### src/rtl/weather_response_sequencer.sv
// Turns the ECSU weather picture into launch/recall/landing actions and flags illegal ECSU jumps.
// Define ACK_TIMEOUT_EN to add the LAND_REQ wait counter and the sticky land_timeout flag.
module weather_response_sequencer #(
  parameter int CAUTION_LIMIT = 16,
  parameter int RELEASE_CYC   = 8,
  parameter int RECALL_CYC    = 10,
  parameter int ACK_TIMEOUT   = 32,
  parameter int CNT_W         = 8
) (
  input  logic             CLK,
  input  logic             RST,
  input  logic             severe_weather,
  input  logic             emergency_landing_alert,
  input  logic [1:0]       ECSU_state,
  input  logic             land_ack,
  output logic             launch_inhibit,
  output logic             recall_req,
  output logic             land_req,
  output logic [CNT_W-1:0] land_countdown,
  output logic [2:0]       seq_state,
  output logic             protocol_error,
  output logic             land_timeout
);

  typedef enum logic [2:0] {
    IDLE     = 3'b000,
    WATCH    = 3'b001,
    HOLD     = 3'b010,
    RECALL   = 3'b011,
    LAND_REQ = 3'b100,
    LANDED   = 3'b101
  } state_t;

  state_t           state_q, state_d;
  logic [1:0]       ecsu_q, ecsu_d, prev_q, prev_d;
  logic             alert_q, alert_d, ack_q, ack_d, severe_q, severe_d;
  logic [CNT_W-1:0] dwell_q, dwell_d, countdown_q, countdown_d, dwell_sat;
  logic             launch_inhibit_q, launch_inhibit_d;
  logic             recall_req_q, recall_req_d;
  logic             land_req_q, land_req_d;
  logic             protocol_error_q, protocol_error_d;
  logic             emerg;
`ifdef ACK_TIMEOUT_EN
  logic [CNT_W-1:0] wait_q, wait_d;
  logic             land_timeout_q, land_timeout_d;
`endif

  function automatic logic ecsu_legal(input logic [1:0] prev, input logic [1:0] cur);
    case ({prev, cur})
      4'b0000, 4'b0001, 4'b0010,
      4'b0100, 4'b0101, 4'b0110,
      4'b1001, 4'b1010, 4'b1011,
      4'b1111: ecsu_legal = 1'b1;
      default: ecsu_legal = 1'b0;
    endcase
  endfunction

  always_comb begin
    ecsu_d           = ECSU_state;
    alert_d          = emergency_landing_alert;
    ack_d            = land_ack;
    severe_d         = severe_weather;
    prev_d           = ecsu_q;
    state_d          = state_q;
    dwell_d          = dwell_q;
    countdown_d      = countdown_q;
    protocol_error_d = protocol_error_q | ~ecsu_legal(prev_q, ecsu_q);
    emerg            = (ecsu_q == 2'b11) | alert_q;
    dwell_sat        = (dwell_q == '1) ? dwell_q : dwell_q + CNT_W'(1);

    case (state_q)
      IDLE: begin
        if (emerg)                  state_d = RECALL;
        else if (ecsu_q == 2'b01)   state_d = WATCH;
        else if (ecsu_q == 2'b10)   state_d = HOLD;
      end
      WATCH: begin
        if (emerg)                  state_d = RECALL;
        else if (ecsu_q == 2'b00)   state_d = IDLE;
        else if (ecsu_q == 2'b10)   state_d = HOLD;
        else if (dwell_q == CNT_W'(CAUTION_LIMIT - 1)) state_d = HOLD;
        else                        dwell_d = dwell_sat;
      end
      HOLD: begin
        // Only an unbroken run of CAUTION releases the hold; anything else restarts it.
        if (emerg)                  state_d = RECALL;
        else if (ecsu_q == 2'b01) begin
          if (dwell_q == CNT_W'(RELEASE_CYC - 1)) state_d = WATCH;
          else                                    dwell_d = dwell_sat;
        end
        else                        dwell_d = '0;
      end
      RECALL: begin
        if (countdown_q == '0)      state_d = LAND_REQ;
        else                        countdown_d = countdown_q - CNT_W'(1);
      end
      LAND_REQ: begin
        if (ack_q)                  state_d = LANDED;
      end
      LANDED:                       state_d = LANDED;
      default:                      state_d = IDLE;
    endcase

    if (state_d != state_q) dwell_d = '0;
    if (state_d == RECALL && state_q != RECALL) countdown_d = CNT_W'(RECALL_CYC - 1);
    else if (state_d != RECALL)                 countdown_d = '0;

    launch_inhibit_d = state_d inside {HOLD, RECALL, LAND_REQ, LANDED};
    recall_req_d     = state_d inside {RECALL, LAND_REQ};
    land_req_d       = (state_d == LAND_REQ);

`ifdef ACK_TIMEOUT_EN
    wait_d         = wait_q;
    land_timeout_d = land_timeout_q;
    if (state_q == LAND_REQ && !ack_q) begin
      if (wait_q == CNT_W'(ACK_TIMEOUT - 1)) land_timeout_d = 1'b1;
      if (wait_q != '1)                      wait_d = wait_q + CNT_W'(1);
    end
    if (state_d == LAND_REQ && state_q != LAND_REQ) wait_d = '0;
`endif
  end

  always_ff @(posedge CLK) begin
    if (RST) begin
      state_q          <= IDLE;
      ecsu_q           <= 2'b00;
      prev_q           <= 2'b00;
      alert_q          <= 1'b0;
      ack_q            <= 1'b0;
      severe_q         <= 1'b0;
      dwell_q          <= '0;
      countdown_q      <= '0;
      launch_inhibit_q <= 1'b0;
      recall_req_q     <= 1'b0;
      land_req_q       <= 1'b0;
      protocol_error_q <= 1'b0;
`ifdef ACK_TIMEOUT_EN
      wait_q           <= '0;
      land_timeout_q   <= 1'b0;
`endif
    end else begin
      state_q          <= state_d;
      ecsu_q           <= ecsu_d;
      prev_q           <= prev_d;
      alert_q          <= alert_d;
      ack_q            <= ack_d;
      severe_q         <= severe_d;
      dwell_q          <= dwell_d;
      countdown_q      <= countdown_d;
      launch_inhibit_q <= launch_inhibit_d;
      recall_req_q     <= recall_req_d;
      land_req_q       <= land_req_d;
      protocol_error_q <= protocol_error_d;
`ifdef ACK_TIMEOUT_EN
      wait_q           <= wait_d;
      land_timeout_q   <= land_timeout_d;
`endif
    end
  end

  assign launch_inhibit = launch_inhibit_q;
  assign recall_req     = recall_req_q;
  assign land_req       = land_req_q;
  assign land_countdown = countdown_q;
  assign seq_state      = state_q;
  assign protocol_error = protocol_error_q;

  // severe_weather is captured for observation only and deliberately steers nothing.
`ifdef ACK_TIMEOUT_EN
  logic unused_ok;
  assign unused_ok    = severe_q;
  assign land_timeout = land_timeout_q;
`else
  logic [32:0] unused_ok;
  assign unused_ok    = {severe_q, 32'(ACK_TIMEOUT)};
  assign land_timeout = 1'b0;
`endif

endmodule

### config.mk
export PLATFORM = ihp-sg13g2
export DESIGN_NAME = weather_response_sequencer
export DESIGN_NICKNAME = d
export VERILOG_FILES = /design/src/rtl/weather_response_sequencer.sv
export SDC_FILE = /design/constraint.sdc
export NUM_CORES = 1
export LEC_CHECK = 0
export BUFFER_PORTS_ARGS = -buffer_cell sg13g2_buf_2
export CORE_MARGIN = 18
export CORE_UTILIZATION = 49
export CTS_BUF_LIST = sg13g2_buf_4
export DETAILED_ROUTE_END_ITERATION = 8
export PLACE_DENSITY = 0.74
export REMOVE_ABC_BUFFERS = 1
export SLEW_MARGIN = 20
export SYNTH_ARGS = -nofsm -noshare
export SYNTH_HDL_FRONTEND = slang
export SYNTH_SLANG_ARGS = --single-unit
### constraint.sdc
create_clock -name CLK -period 2.1 [get_ports CLK]
set_input_delay 0 -clock CLK [delete_from_list [all_inputs] [get_ports CLK]]
set_output_delay 0 -clock CLK [all_outputs]
set_load 0.01 [all_outputs]
## Yosys cells after proc, flatten, opt, wreduce, memory -nomap -nowiden

Memories as Yosys holds them, arrays and structs flattened. A register that Yosys moved wholly into a read port is not among the register bits.
Cells that the tools add are included.

| cells by class | value |
|---|---|
| equal/unequal tests | 25 |
| bitwise logic cells | 4 |
| add/subtract/negate cells | 2 |
| shift-type cells | 0 |
| magnitude comparators | 0 |
| reduce and logical (&&, ||, !) cells | 13 |
| multiplexer cells | 27 |
| divide/modulo/power cells | 0 |
| multiply operators | 0 |

Operators with widths:

| kind | number |
|---|---|
| 8-bit two-way mux | 8 |
| 3-bit two-way mux | 12 |
| 4-bit two-way mux | 5 |
| 3-bit one-hot mux with 6 select lines | 1 |
| 8-bit one-hot mux with 2 select lines | 1 |
| 3-bit by 2-bit == test with 1-bit output (second input constant) | 4 |
| 3-bit == test (second input constant) | 4 |
| 2-bit != test (second input constant) | 5 |
| 8-bit by 1-bit adder with 8-bit output (second input constant) | 1 |
| 8-bit by 3-bit == test with 1-bit output (second input constant) | 1 |
| 8-bit by 4-bit == test with 1-bit output (second input constant) | 1 |
| 8-bit == test (second input constant) | 1 |
| 8-bit logical NOT | 1 |
| 8-bit by 1-bit subtractor with 8-bit output (second input constant) | 1 |
| 7-bit AND reduction | 1 |
| 3-bit by 2-bit != test with 1-bit output (second input constant) | 2 |
| 2-bit == test (second input constant) | 2 |
| 2-bit AND reduction | 2 |
| 2-bit nonzero test | 2 |
| 4-bit nonzero test | 1 |
| 3-bit by 1-bit == test with 1-bit output (second input constant) | 1 |
| 3-bit logical NOT | 1 |
| 3-bit by 1-bit != test with 1-bit output (second input constant) | 1 |
| 3-bit != test | 1 |
| 9 further kinds | 11 |

| word-level totals | value |
|---|---|
| memory bits (writable) | 0 |
| bits in latches | 0 |
| memories | 1 |
| word-level logic and storage cells | 83 |
| input port bits | 7 |
| output and inout port bits | 16 |
| bits in read-only memories | 16 |
| bits in registers | 27 |

Memories:

| memory | words | width | rd ports | clocked after memory_dff | write ports | line | text |
|---|---|---|---|---|---|---|---|
| (name not given) | 16 | 1 | 1 | 1 | 0 | 49 | `case ({prev, cur})` |

## Logic depth before layout (Yosys ltp)

Gate-level depths: netlist of the first run.

| depth | value |
|---|---|
| word-level depth | 10 |
| mapped depth | 7 |
| gate-level depth less buffers | 5 |

## Worst setup path after synthesis of the first run

OpenSTA, ideal clock, no wires.

| path | value |
|---|---|
| kind | register to register |
| from | register state_q[1] (netlist: seq_state[1]) |
| to | register dwell_q[6] |
| stages on the path, launching flop included | 7 |
| arrival | 1058 ps |
| clock period less this slack | 1197 ps |
| path buffers | 1 |
| library setup time | 139 ps |
| data required time | 1961 ps |
| path slack | 903 ps |
| path through | dfrbpq_1 buf_2 nor2b_1 a22oi_1 nor4_1 mux2_1 nor4_1 |

| between the ends | value |
|---|---|
| word-level cells in the longest chain between the ends | 7 |
| elaborated cells between the ends (all ways) | 30 |
| classes of those cells | 12 x eq/ne; 14 x mux; 4 x reduce/logical |

RTL lines:

| item | line | text |
|---|---|---|
| start: declaration | 34 | `state_t state_q, state_d;` |
| start signal: assignment | 142 | `state_q <= state_d;` |
| 3-bit two-way mux | 81 | `else if (dwell_q == CNT_W'(CAUTION_LIMIT - 1)) state_d = HOLD;` |
| 3-bit two-way mux | 80 | `else if (ecsu_q == 2'b10) state_d = HOLD;` |
| 3-bit two-way mux | 79 | `else if (ecsu_q == 2'b00) state_d = IDLE;` |
| 3-bit two-way mux | 78 | `if (emerg) state_d = RECALL;` |
| 3-bit one-hot mux with 6 select lines | 71 | `case (state_q)` |
| 3-bit != test | 104 | `if (state_d != state_q) dwell_d = '0;` |
| 2-bit OR reduction (no line) | n/a |  |
| end signal: assignment | 148 | `dwell_q <= dwell_d;` |
| end: declaration | 37 | `logic [CNT_W-1:0] dwell_q, dwell_d, countdown_q, countdown_d, dwell_sat;` |

Parallel ways exist; a longest one is shown, timed or not.
A chain may end at the register's enable or synchronous reset.

## Final worst setup path of the first run

| path | value |
|---|---|
| from | register state_q[1] (netlist: seq_state[1]) |
| to | register dwell_q[7] |

The elaborated chain is that of the path after synthesis.

==> reports/metrics.yaml, run 1 <==
p_sw_share_pct: 19.73
maximum_capacitance_violations: 0
global_route.usage.total_pct: 5.932
yosys.cell_count.top_type: "dfrbpq_1"
drt-vias-per-instance: 5.742
post_synth_inst_count: 200
number_of_buffers_created_by_cts: 5
p_int_uw: 912.9
number_of_nets_with_antenna_violations_after_routing: 0
cts_tree: "built"
timing.critical_path.to_type: "register"
clock_sink_count: 28
peakVddDrop_mv: 1.715
synth_area_leader_cell: "dfrbpq_1"
cts_setup_buffers: 0
total_leakage_power_nw: 163.6
cp.required_ps: 2140
total_area_of_sequential_cells_um2: 1372
status: "completed"
synth.top_cells.by_area: "dfrbpq_1 (45%), a21oi_1 (6.3%), nor2b_1 (4.2%), nor4_1 (3.9%), nor3_1 (3.6%)"
grt_antenna_before_repair: 0
ys_seq_area_share_pct: 45.06
setup_repair_after_global_routing_missed_its_margin: "false"
power_frac_comb_pct: 15.4
worstReg2RegEnd: "dwell_q[7]"
count_of_tritonroute_iterations_in_the_first_routing_pass: 4
layout.filler_cells: 315
cts_root_buffer: "buf_4"
floorplan.die.width_um: 114.8
yosys.cell_types.count: 34
grt_first_pass_wirelength_um: 8733
path_max_fanout: 8
post_cts_resized: 0
regToRegSetupSlack_ps: 580
drt-total-wl_um: 5072
placement.cell_area_um2: 3373
switchingPower_uw: 224.5
clkTransAtPathRegs_ps: 50
timing.final.crit_share_pct: 72.61
area_growth_syn_to_layout_pct: 16.92
fin_tns_setup_ps: 0
vias_in_the_first_global_route: 1483
overall_via_count_from_detail_route: 1470
achievable-frequency_ghz: 0.6559
initial_core_util_pct: 51.47
rows: 20
finalCriticalPeriod_ps: 1525
worst_ep_arrival_time_ps: 1570
detailed_placement_hpwl_um: 3725
hold_viol: 0
cts_max_level: 2
ioPinCount: 23
seqPwrFrac_pct: 67.4
synth-main-ff-cell: "dfrbpq_1"
place.gp.congestion: 0.4919
clock_group_share_of_total_power_pct: 17.2
insertion_delay_ps: 200
reg2reg_from: "seq_state[1]"
drc: 0
die-height_um: 114.8
path_class: "register to register"
fanout_violations: 0
fin_area_um2: 3560
global_route.overflow_total: 0
count_of_inserted_antenna_diode_cells: 0
clockBufferDepth: 2
design.die.area_um2: 13180
post_layout_nonfiller_instances: 256
crit_path_start_kind: "register"
hold_path_class: "input port to register"
yosys_warnings: 1
fraction_of_layout_cells_with_a_size_suffix_above_1_pct: 11.33
cp-endpoint: "dwell_q[7]"
mappedNetlistArea_um2: 3045
avgRoutedWirePerCell_um: 19.81
drt_iter0_markers: 123
reg2regPathDepth: 6
synth-seq-cells: 28
grt_max_degree: 9
yosysTopAreaCellShare_pct: 45.06
worst-slew-pin-transition_ps: 374.2
tap_cells: 0
max-slew-margin-rel_pct: 85.08
multiInputGateArea_um2: 1497
placeableCoreArea_um2: 5915
setup_violations: 0
fin_nets: 265
crit_slowest_cell: "nand3_1"
fin_max_slew_vios: 0
ys_top_cells_by_count: "dfrbpq_1 (28), a21oi_1 (21), nor2b_1 (14), nor2_1 (13)"
p_per_area_nw_per_um2: 319.5
synthesis.area_per_instance_um2: 15.22
worst_clock_skew_ps: 5.873
critPathLaunch: "seq_state[1]"
place_inst: 244
crit_path_max_incr_delay_ps: 370
list_of_cells_traversed_by_the_critical_path: "buf_1 -> nor2_1 -> and3_1 -> a22oi_1 -> nand3_1 -> nor4_1"
numPortBuffers: 20
==> cells in the final DEF, fill, tap and decap left out, drive strengths merged <==
| master | n |
|---|---|
| a21o | 6 |
| a21oi | 21 |
| a221oi | 4 |
| a22oi | 3 |
| and2 | 6 |
| and3 | 3 |
| and4 | 2 |
| buf | 33 |
| dfrbpq | 28 |
| dlygate4sd3 | 7 |
| inv | 10 |
| mux2 | 2 |
| nand2 | 12 |
| nand2b | 4 |
| nand3 | 6 |
| nand3b | 1 |
| nand4 | 4 |
| nor2 | 13 |
| nor2b | 14 |
| nor3 | 12 |
| nor4 | 13 |
| o21ai | 7 |
| or2 | 8 |
| or3 | 1 |
| or4 | 3 |
| tiehi | 28 |
| tielo | 1 |
| xnor2 | 3 |
| xor2 | 1 |
==> worst max-delay path, delay by kind of cell (launching register included) <==
family	cells	cell delay, ps
flops	1	280
compound gates	1	140
simple gates	4	790
buf+inv	1	160
==> power groups by stage <==
stage	Combinational, mW	Clock, mW	Sequential, mW
detailed placement	0.165	0	0.776
global placement	0.164	0	0.776
floorplan	0.105	0	0.783
global route	0.199	0.227	0.768
finish	0.175	0.196	0.766
CTS	0.173	0.208	0.766
==> timing repair <==
action	4_1_cts	5_1_grt
hold endpoints to repair	5	0
setup endpoints to repair	0	0
hold buffers	7	0
==> per-layer routing <==
metal   wire length [um]  global-route usage, %
Metal2              2848                  15.32
Metal3              2112                  9.139
Metal4               110                      0
Metal5                 0                      0
==> registers in the layout (all words and copies together), names as in the netlist, named ones only <==
name and flops:
seq_state 3, ecsu_q 2, alert_q 1, land_countdown 8, launch_inhibit 1, land_req 1, ack_q 1, dwell_q 8
recall_req 1, protocol_error 1
==> final cells by class <==
cell class | instances | area share (%)
clock buffer | 5 | 2.039
multi-input combinational | 149 | 42.05
tie | 29 | 5.912
timing repair buffer | 35 | 9.939
sequential | 28 | 38.53
inverter | 10 | 1.529
==> cells by family after synthesis <==
| logic type | count (synthesis) | share of synthesized area, % |
|---|---|---|
| flops | 28 | 45.06 |
| mux | 2 | 1.192 |
| xor+xnor | 4 | 1.907 |
| simple gates | 102 | 32.24 |
| buf+inv | 21 | 5.304 |
| other cells | 2 | 0.4768 |
| compound gates | 41 | 13.82 |
==> stage by stage <==
step / setup WS (ps) / power (mW) / hold WS (ps) / utilization (%)
6_report: 575.3 / 1.138 / 150.1 / 60.18
5_1_grt: 399.8 / 1.194 / 167.4 / 60.18
4_1_cts: 585.0 / 1.147 / 142.1 / 60.18
3_5_place_dp: 603.4 / 0.9412 / 154.9 / 57.02
3_3_place_gp: 648.8 / 0.9397 / 154.1 / 57.02
2_1_floorplan: 910.5 / 0.8881 / 52.72 / -
==> worst min path at each step <==
stage / startpoint / to / slack, ps / cells after the start
4_1_cts: ECSU_state[1] / register / 140 / 4
3_3_place_gp: emergency_landing_alert / alert_q / 150 / 2
3_5_place_dp: emergency_landing_alert / alert_q / 150 / 2
5_1_grt: ECSU_state[1] / register / 170 / 4
2_1_floorplan: RST / protocol_error / 50 / 1
6_report: ECSU_state[1] / register / 150 / 4
(Power assumes the default switching activity.)
==> run 2, diff against run 1 <==
PLACE_DENSITY = 0.77   (was 0.74)
clock period = 1.4 ns   (was 2.1 ns; I/O delays follow)
==> reports/metrics.yaml, run 2 (same netlist as run 1, synthesis figures left out) <==
area_growth_syn_to_layout_pct: 19.73
status: "completed"
placeableCoreArea_um2: 5915  # unchanged
gr_layer_usage_metal2_pct: 16.45  # +1.1 points
hold_path_class: "register to register"
fraction_of_layout_cells_with_a_size_suffix_above_1_pct: 12.64  # +1.3 points
post-place-ws_ps: 93.49  # -509.9 ps
drt-total-wl_um: 5270  # +3.9%
global_route.usage.total_pct: 6.051  # +0.12 points
crit_path_start_kind: "register"
count_of_inserted_antenna_diode_cells: 0  # unchanged
final.setup.worst_slack_ps: 106.3  # -469.0 ps
cp.required_ps: 1450  # -690 ps
vias_in_the_first_global_route: 1519  # +2.4%
setup_violations: 0  # unchanged
tap_cells: 0  # unchanged
drc: 0  # unchanged
count_of_tritonroute_iterations_in_the_first_routing_pass: 4  # unchanged
hold_viol: 0  # unchanged
peakVddDrop_mv: 4.650  # +170%
most-common-layout-cells: "dfrbpq_1 (28), tiehi (28), buf_2 (25), a21oi_1 (21), buf_1 (18)"
path_class: "register to register"
p_per_area_nw_per_um2: 471.0  # +47%
clockBufferDepth: 2  # unchanged
drt_iter0_markers: 150  # +22%
maximum_capacitance_violations: 0  # unchanged
total_leakage_power_nw: 158.1  # -3.4%
wl_metal3_um: 2105  # -0.33%
number_of_buffers_created_by_cts: 5  # unchanged
max-slew-margin-rel_pct: 87.38  # +2.3 points
clkTransAtPathRegs_ps: 50  # about the same
fanout_violations: 0  # unchanged
grt_max_degree: 9  # unchanged
path_max_fanout: 8  # unchanged
cts_max_level: 2  # unchanged
clock_sink_count: 28  # unchanged
worst-slew-pin-transition_ps: 316.4  # -57.86 ps
worst_clock_skew_ps: 3.958  # -1.915 ps
die-height_um: 114.8  # unchanged
grtUsagemetal4_pct: 0  # unchanged
avgRoutedWirePerCell_um: 19.59  # -1.1%
cts_tree: "built"
use_metal3_pct: 8.690  # -0.45 points
metal4_wirelength_um: 99  # -10%
timing.final.crit_share_pct: 92.41  # +20 points
overall_via_count_from_detail_route: 1515  # +3.1%
finalCriticalPeriod_ps: 1294  # -231.0 ps
timing.critical_path.to_type: "register"
gr-max-usage-layer: "Metal2"
design.die.area_um2: 13180  # unchanged
cts_root_buffer: "buf_4"
rows: 20  # unchanged
ioPinCount: 23  # unchanged
wirelength_metal2_um: 3064  # +7.6%
number_of_nets_with_antenna_violations_after_routing: 0  # unchanged
achievable-frequency_ghz: 0.7730  # +18%
fin_max_slew_vios: 0  # unchanged
worst_ep_arrival_time_ps: 1350  # -220 ps
setup_repair_after_global_routing_missed_its_margin: "false"
detailed_placement_hpwl_um: 4072  # +9.3%
floorplan.die.width_um: 114.8  # unchanged
numPortBuffers: 20  # unchanged
grt_first_pass_wirelength_um: 8920  # +2.1%
fin_tns_setup_ps: 0  # unchanged
insertion_delay_ps: 190  # about the same
initial_core_util_pct: 51.47  # unchanged
place.gp.congestion: 0.4749  # -3.5%
drt-vias-per-instance: 5.632  # -1.9%
fin_nets: 278  # +4.9%
global_route.overflow_total: 0  # unchanged
grt_antenna_before_repair: 0  # unchanged
## run 2: cell types whose count changed in the layout (fill, tap and decap cells not counted), sizes merged
cell         before  now
dlygate4sd3       7    5
buf              33   48
## run 2: metal layers
layer   up-vias  part of all wire (%)
Metal5        -                     0
Metal4        0                   1.9
Metal3       18                    40
Metal2      653                    58
Metal1      844                     -
## run 2: timing repair
item,4_1_cts,5_1_grt
resized for setup,0,1
endpoints found under the hold margin,5,0
setup buffers,0,5
hold buffers,5,0
setup endpoints to repair,0,10
## run 2: critical path: stages (launching register included)
cell and delay [ps]:
dfrbpq_1 240, and4_1 270, nand3_1 120, nor4_1 200
mux2_1 210, nor4_1 110
## run 2: path summary, 6_finish.rpt
path / slack (ps) / depth (start not counted) / endpoint / startpoint
setup / recovery: 110 / 5 / dwell_q[6] / dwell_q[0]
hold / removal: 270 / 1 / protocol_error / register
setup reg to reg: 110 / 5 / dwell_q[6] / dwell_q[0]
hold reg to reg: 270 / 1 / protocol_error / register
## run 2: power breakdown
part           internal, mW  total (mW)  switching (mW)
Combinational         0.122       0.286           0.163
Sequential             1.13        1.14          0.0187
Clock                 0.132       0.287           0.155
Total                  1.38        1.72           0.337
## run 2: final cells by class
class	count	area, um2
fill	321	2270
multi-input combinational	149	1497
sequential	28	1372
timing repair buffer	48	439.1
tie	29	210.5
clock buffer	5	72.58
inverter	10	54.43
## run 2: stage by stage
step / instance area, um2 / hold slack (ps) / total power [mW] / std cells / util, %
final: 3645 / 271.5 / 1.717 / 269 / 61.63
after global placement: 3451 / 154.2 / 1.416 / 254 / 58.34
after detailed placement: 3451 / 155.0 / 1.423 / 254 / 58.34
after CTS: 3605 / 276.7 / 1.719 / 264 / 60.95
after floorplan: 3133 / 52.72 / 1.332 / 216 / -
after global routing: 3645 / 291.1 / 1.792 / 269 / 61.63
==> run 3, diff against run 2 <==
--- a/config.mk
+++ b/config.mk
@@ -12,2 +12,3 @@
 export DETAILED_ROUTE_END_ITERATION = 8
+export GPL_TIMING_DRIVEN = 1
 export PLACE_DENSITY = 0.77
==> constraint.sdc (replaced) <==
create_clock -name CLK -period 1.4 [get_ports CLK]
set_input_delay 0.14 -clock CLK [delete_from_list [all_inputs] [get_ports CLK]]
set_output_delay 0.14 -clock CLK [all_outputs]
set_load 0.01 [all_outputs]
==> reports/metrics.yaml, run 3 (same netlist as run 1, synthesis figures left out) <==
status: "completed"
ioPinCount: 23  # unchanged
list_of_cells_traversed_by_the_critical_path: "nor4_1 -> nand2_1 -> a221oi_1 -> a21o_1 -> nor4_1"
p_int_mw: 1.367  # -0.93%
clockBufferDepth: 2  # unchanged
multiInputGateArea_um2: 1508  # +0.73%
crit_buf_inv: 0  # unchanged
peakVddDrop_mv: 3.072  # -34%
power_frac_comb_pct: 15.9  # -0.7 points
path_max_fanout: 7  # -1
switchingPower_uw: 335.2  # -0.46%
wl_metal3_um: 2141  # +1.7%
number_of_nets_with_antenna_violations_after_routing: 0  # unchanged
fin_nets: 269  # -3.2%
drt-total-wl_um: 5167  # -2.0%
grt_antenna_before_repair: 0  # unchanged
final_core_util_pct: 59.85  # -1.8 points
p_per_area_nw_per_um2: 481.0  # +2.1%
numPortBuffers: 20  # unchanged
global_route.usage.total_pct: 5.916  # -0.14 points
count_of_inserted_antenna_diode_cells: 0  # unchanged
layout.filler_cells: 332  # +3.4%
max-slew-margin-rel_pct: 86.41  # -0.97 points
overall_via_count_from_detail_route: 1496  # -1.3%
cts_root_buffer: "buf_4"
fanout_violations: 0  # unchanged
crit_path_max_incr_delay_ps: 300  # +30 ps
finalCriticalPeriod_ps: 1301  # +7.609 ps
count_of_tritonroute_iterations_in_the_first_routing_pass: 4  # unchanged
seqPwrFrac_pct: 67.2  # +0.6 points
number_of_buffers_created_by_cts: 5  # unchanged
worst_ep_arrival_time_ps: 1380  # +30 ps
avgRoutedWirePerCell_um: 19.87  # +1.4%
clock_group_share_of_total_power_pct: 16.9  # +0.2 points
area_growth_syn_to_layout_pct: 16.27
initial_core_util_pct: 51.47  # unchanged
path_class: "register to register"
final_worst_hold_slack_ps: 89.10  # -182.4 ps
cp.required_ps: 1480  # +30 ps
maximum_capacitance_violations: 0  # unchanged
die-height_um: 114.8  # unchanged
crit_path_start_kind: "register"
timing.final.crit_share_pct: 92.95  # +0.54 points
floorplan.die.width_um: 114.8  # unchanged
achievable-frequency_ghz: 0.7685  # -0.58%
grt_first_pass_wirelength_um: 8755  # -1.8%
metal4_wirelength_um: 196  # +98%
drt-vias-per-instance: 5.754  # +2.2%
worst-slew-pin-transition_ps: 340.7  # +24.37 ps
ctsHoldBuffers: 0  # -5
design.die.area_um2: 13180  # unchanged
clkTransAtPathRegs_ps: 50  # about the same
placeableCoreArea_um2: 5915  # unchanged
setup_repair_after_global_routing_missed_its_margin: "true"
timing.critical_path.to_type: "register"
place.gp.congestion: 0.4751  # about the same
wirelength_metal2_um: 2828  # -7.7%
rows: 20  # unchanged
insertion_delay_ps: 200  # about the same
most-common-layout-cells: "dfrbpq_1 (28), tiehi (28), buf_2 (22), a21oi_1 (21), buf_1 (17)"
cts_tree: "built"
design_power_total_mw: 1.703  # -0.84%
fraction_of_layout_cells_with_a_size_suffix_above_1_pct: 12.31  # -0.33 points
grt_max_degree: 9  # unchanged
vias_in_the_first_global_route: 1536  # +1.1%
hold_path_class: "input port to register"
worst_path_most_repeated_cell: "nor4_1"
total_leakage_power_nw: 161.1  # +1.9%
crit_slowest_cell: "nor4_1"
clock_sink_count: 28  # unchanged
fin_max_slew_vios: 0  # unchanged
drt_iter0_markers: 114  # -24%
worst_clock_skew_ps: 5.657  # +1.699 ps
cts_max_level: 2  # unchanged
hold_viol: 0  # unchanged
timing.critical_path.max_delay_family: "simple AND/OR/NAND/NOR gates"
tap_cells: 0  # unchanged
drc: 0  # unchanged
total_area_of_sequential_cells_um2: 1372  # unchanged
p_sw_share_pct: 19.69  # +0.074 points
setup_violations: 0  # unchanged
detailed_placement_hpwl_um: 4065  # -0.18%
global_route.overflow_total: 0  # unchanged
-- run 3: changes by cell type in the layout (fill, tap and decap cells not counted) --
cell / previous run / this run
nor4_1: 11 / 10
buf_1: 18 / 17
buf_2: 25 / 22
nor4_2: 2 / 3
dlygate4sd3_1: 5 / 0
-- run 3: metrics by stage --
step	worst slack, ps	setup TNS [ps]	cell area, um2	std cells
after floorplan	210.5	0	3133	216
after global placement	133.5	0	3442	253
after detailed placement	130.3	0	3442	253
after CTS	93.87	0	3514	258
after global routing	-10.06	-10.06	3540	260
final	98.71	0	3540	260
-- run 3: final cells by class --
class	count	share of cell area [%]
Multi-Input combinational cell	149	42.59
Inverter	10	1.538
Tie cell	29	5.946
Timing Repair Buffer	39	9.124
Clock buffer	5	2.050
Sequential cell	28	38.75
-- run 3: metal layers --
metal	share of wire, %	GRT usage (%)	vias to the layer above
Metal1	-	-	826
Metal2	55	15.90	636
Metal3	41	8.633	34
Metal4	3.8	0	0
Metal5	0	0	-
-- run 3: worst paths after layout --
kind,from,to,slack [ps],cells past startpoint
min,emergency_landing_alert,alert_q,90,2
max reg2reg,land_countdown[1],dwell_q[7],100,5
min reg2reg,register,protocol_error,270,1
max,land_countdown[1],dwell_q[7],100,5
-- run 3: repair_timing --
action / 4_1_cts / 5_1_grt
setup buffers: 0 / 2
gates resized for setup: 0 / 1
setup endpoints to repair: 0 / 8
hold endpoints to repair: 0 / 0
-- run 3: power by group through the flow --
stage / combinational (mW) / clock [mW] / sequential (mW)
6_report: 0.271 / 0.288 / 1.14
5_1_grt: 0.304 / 0.327 / 1.15
4_1_cts: 0.265 / 0.303 / 1.14
3_5_place_dp: 0.263 / 0 / 1.16
3_3_place_gp: 0.259 / 0 / 1.16
2_1_floorplan: 0.157 / 0 / 1.17
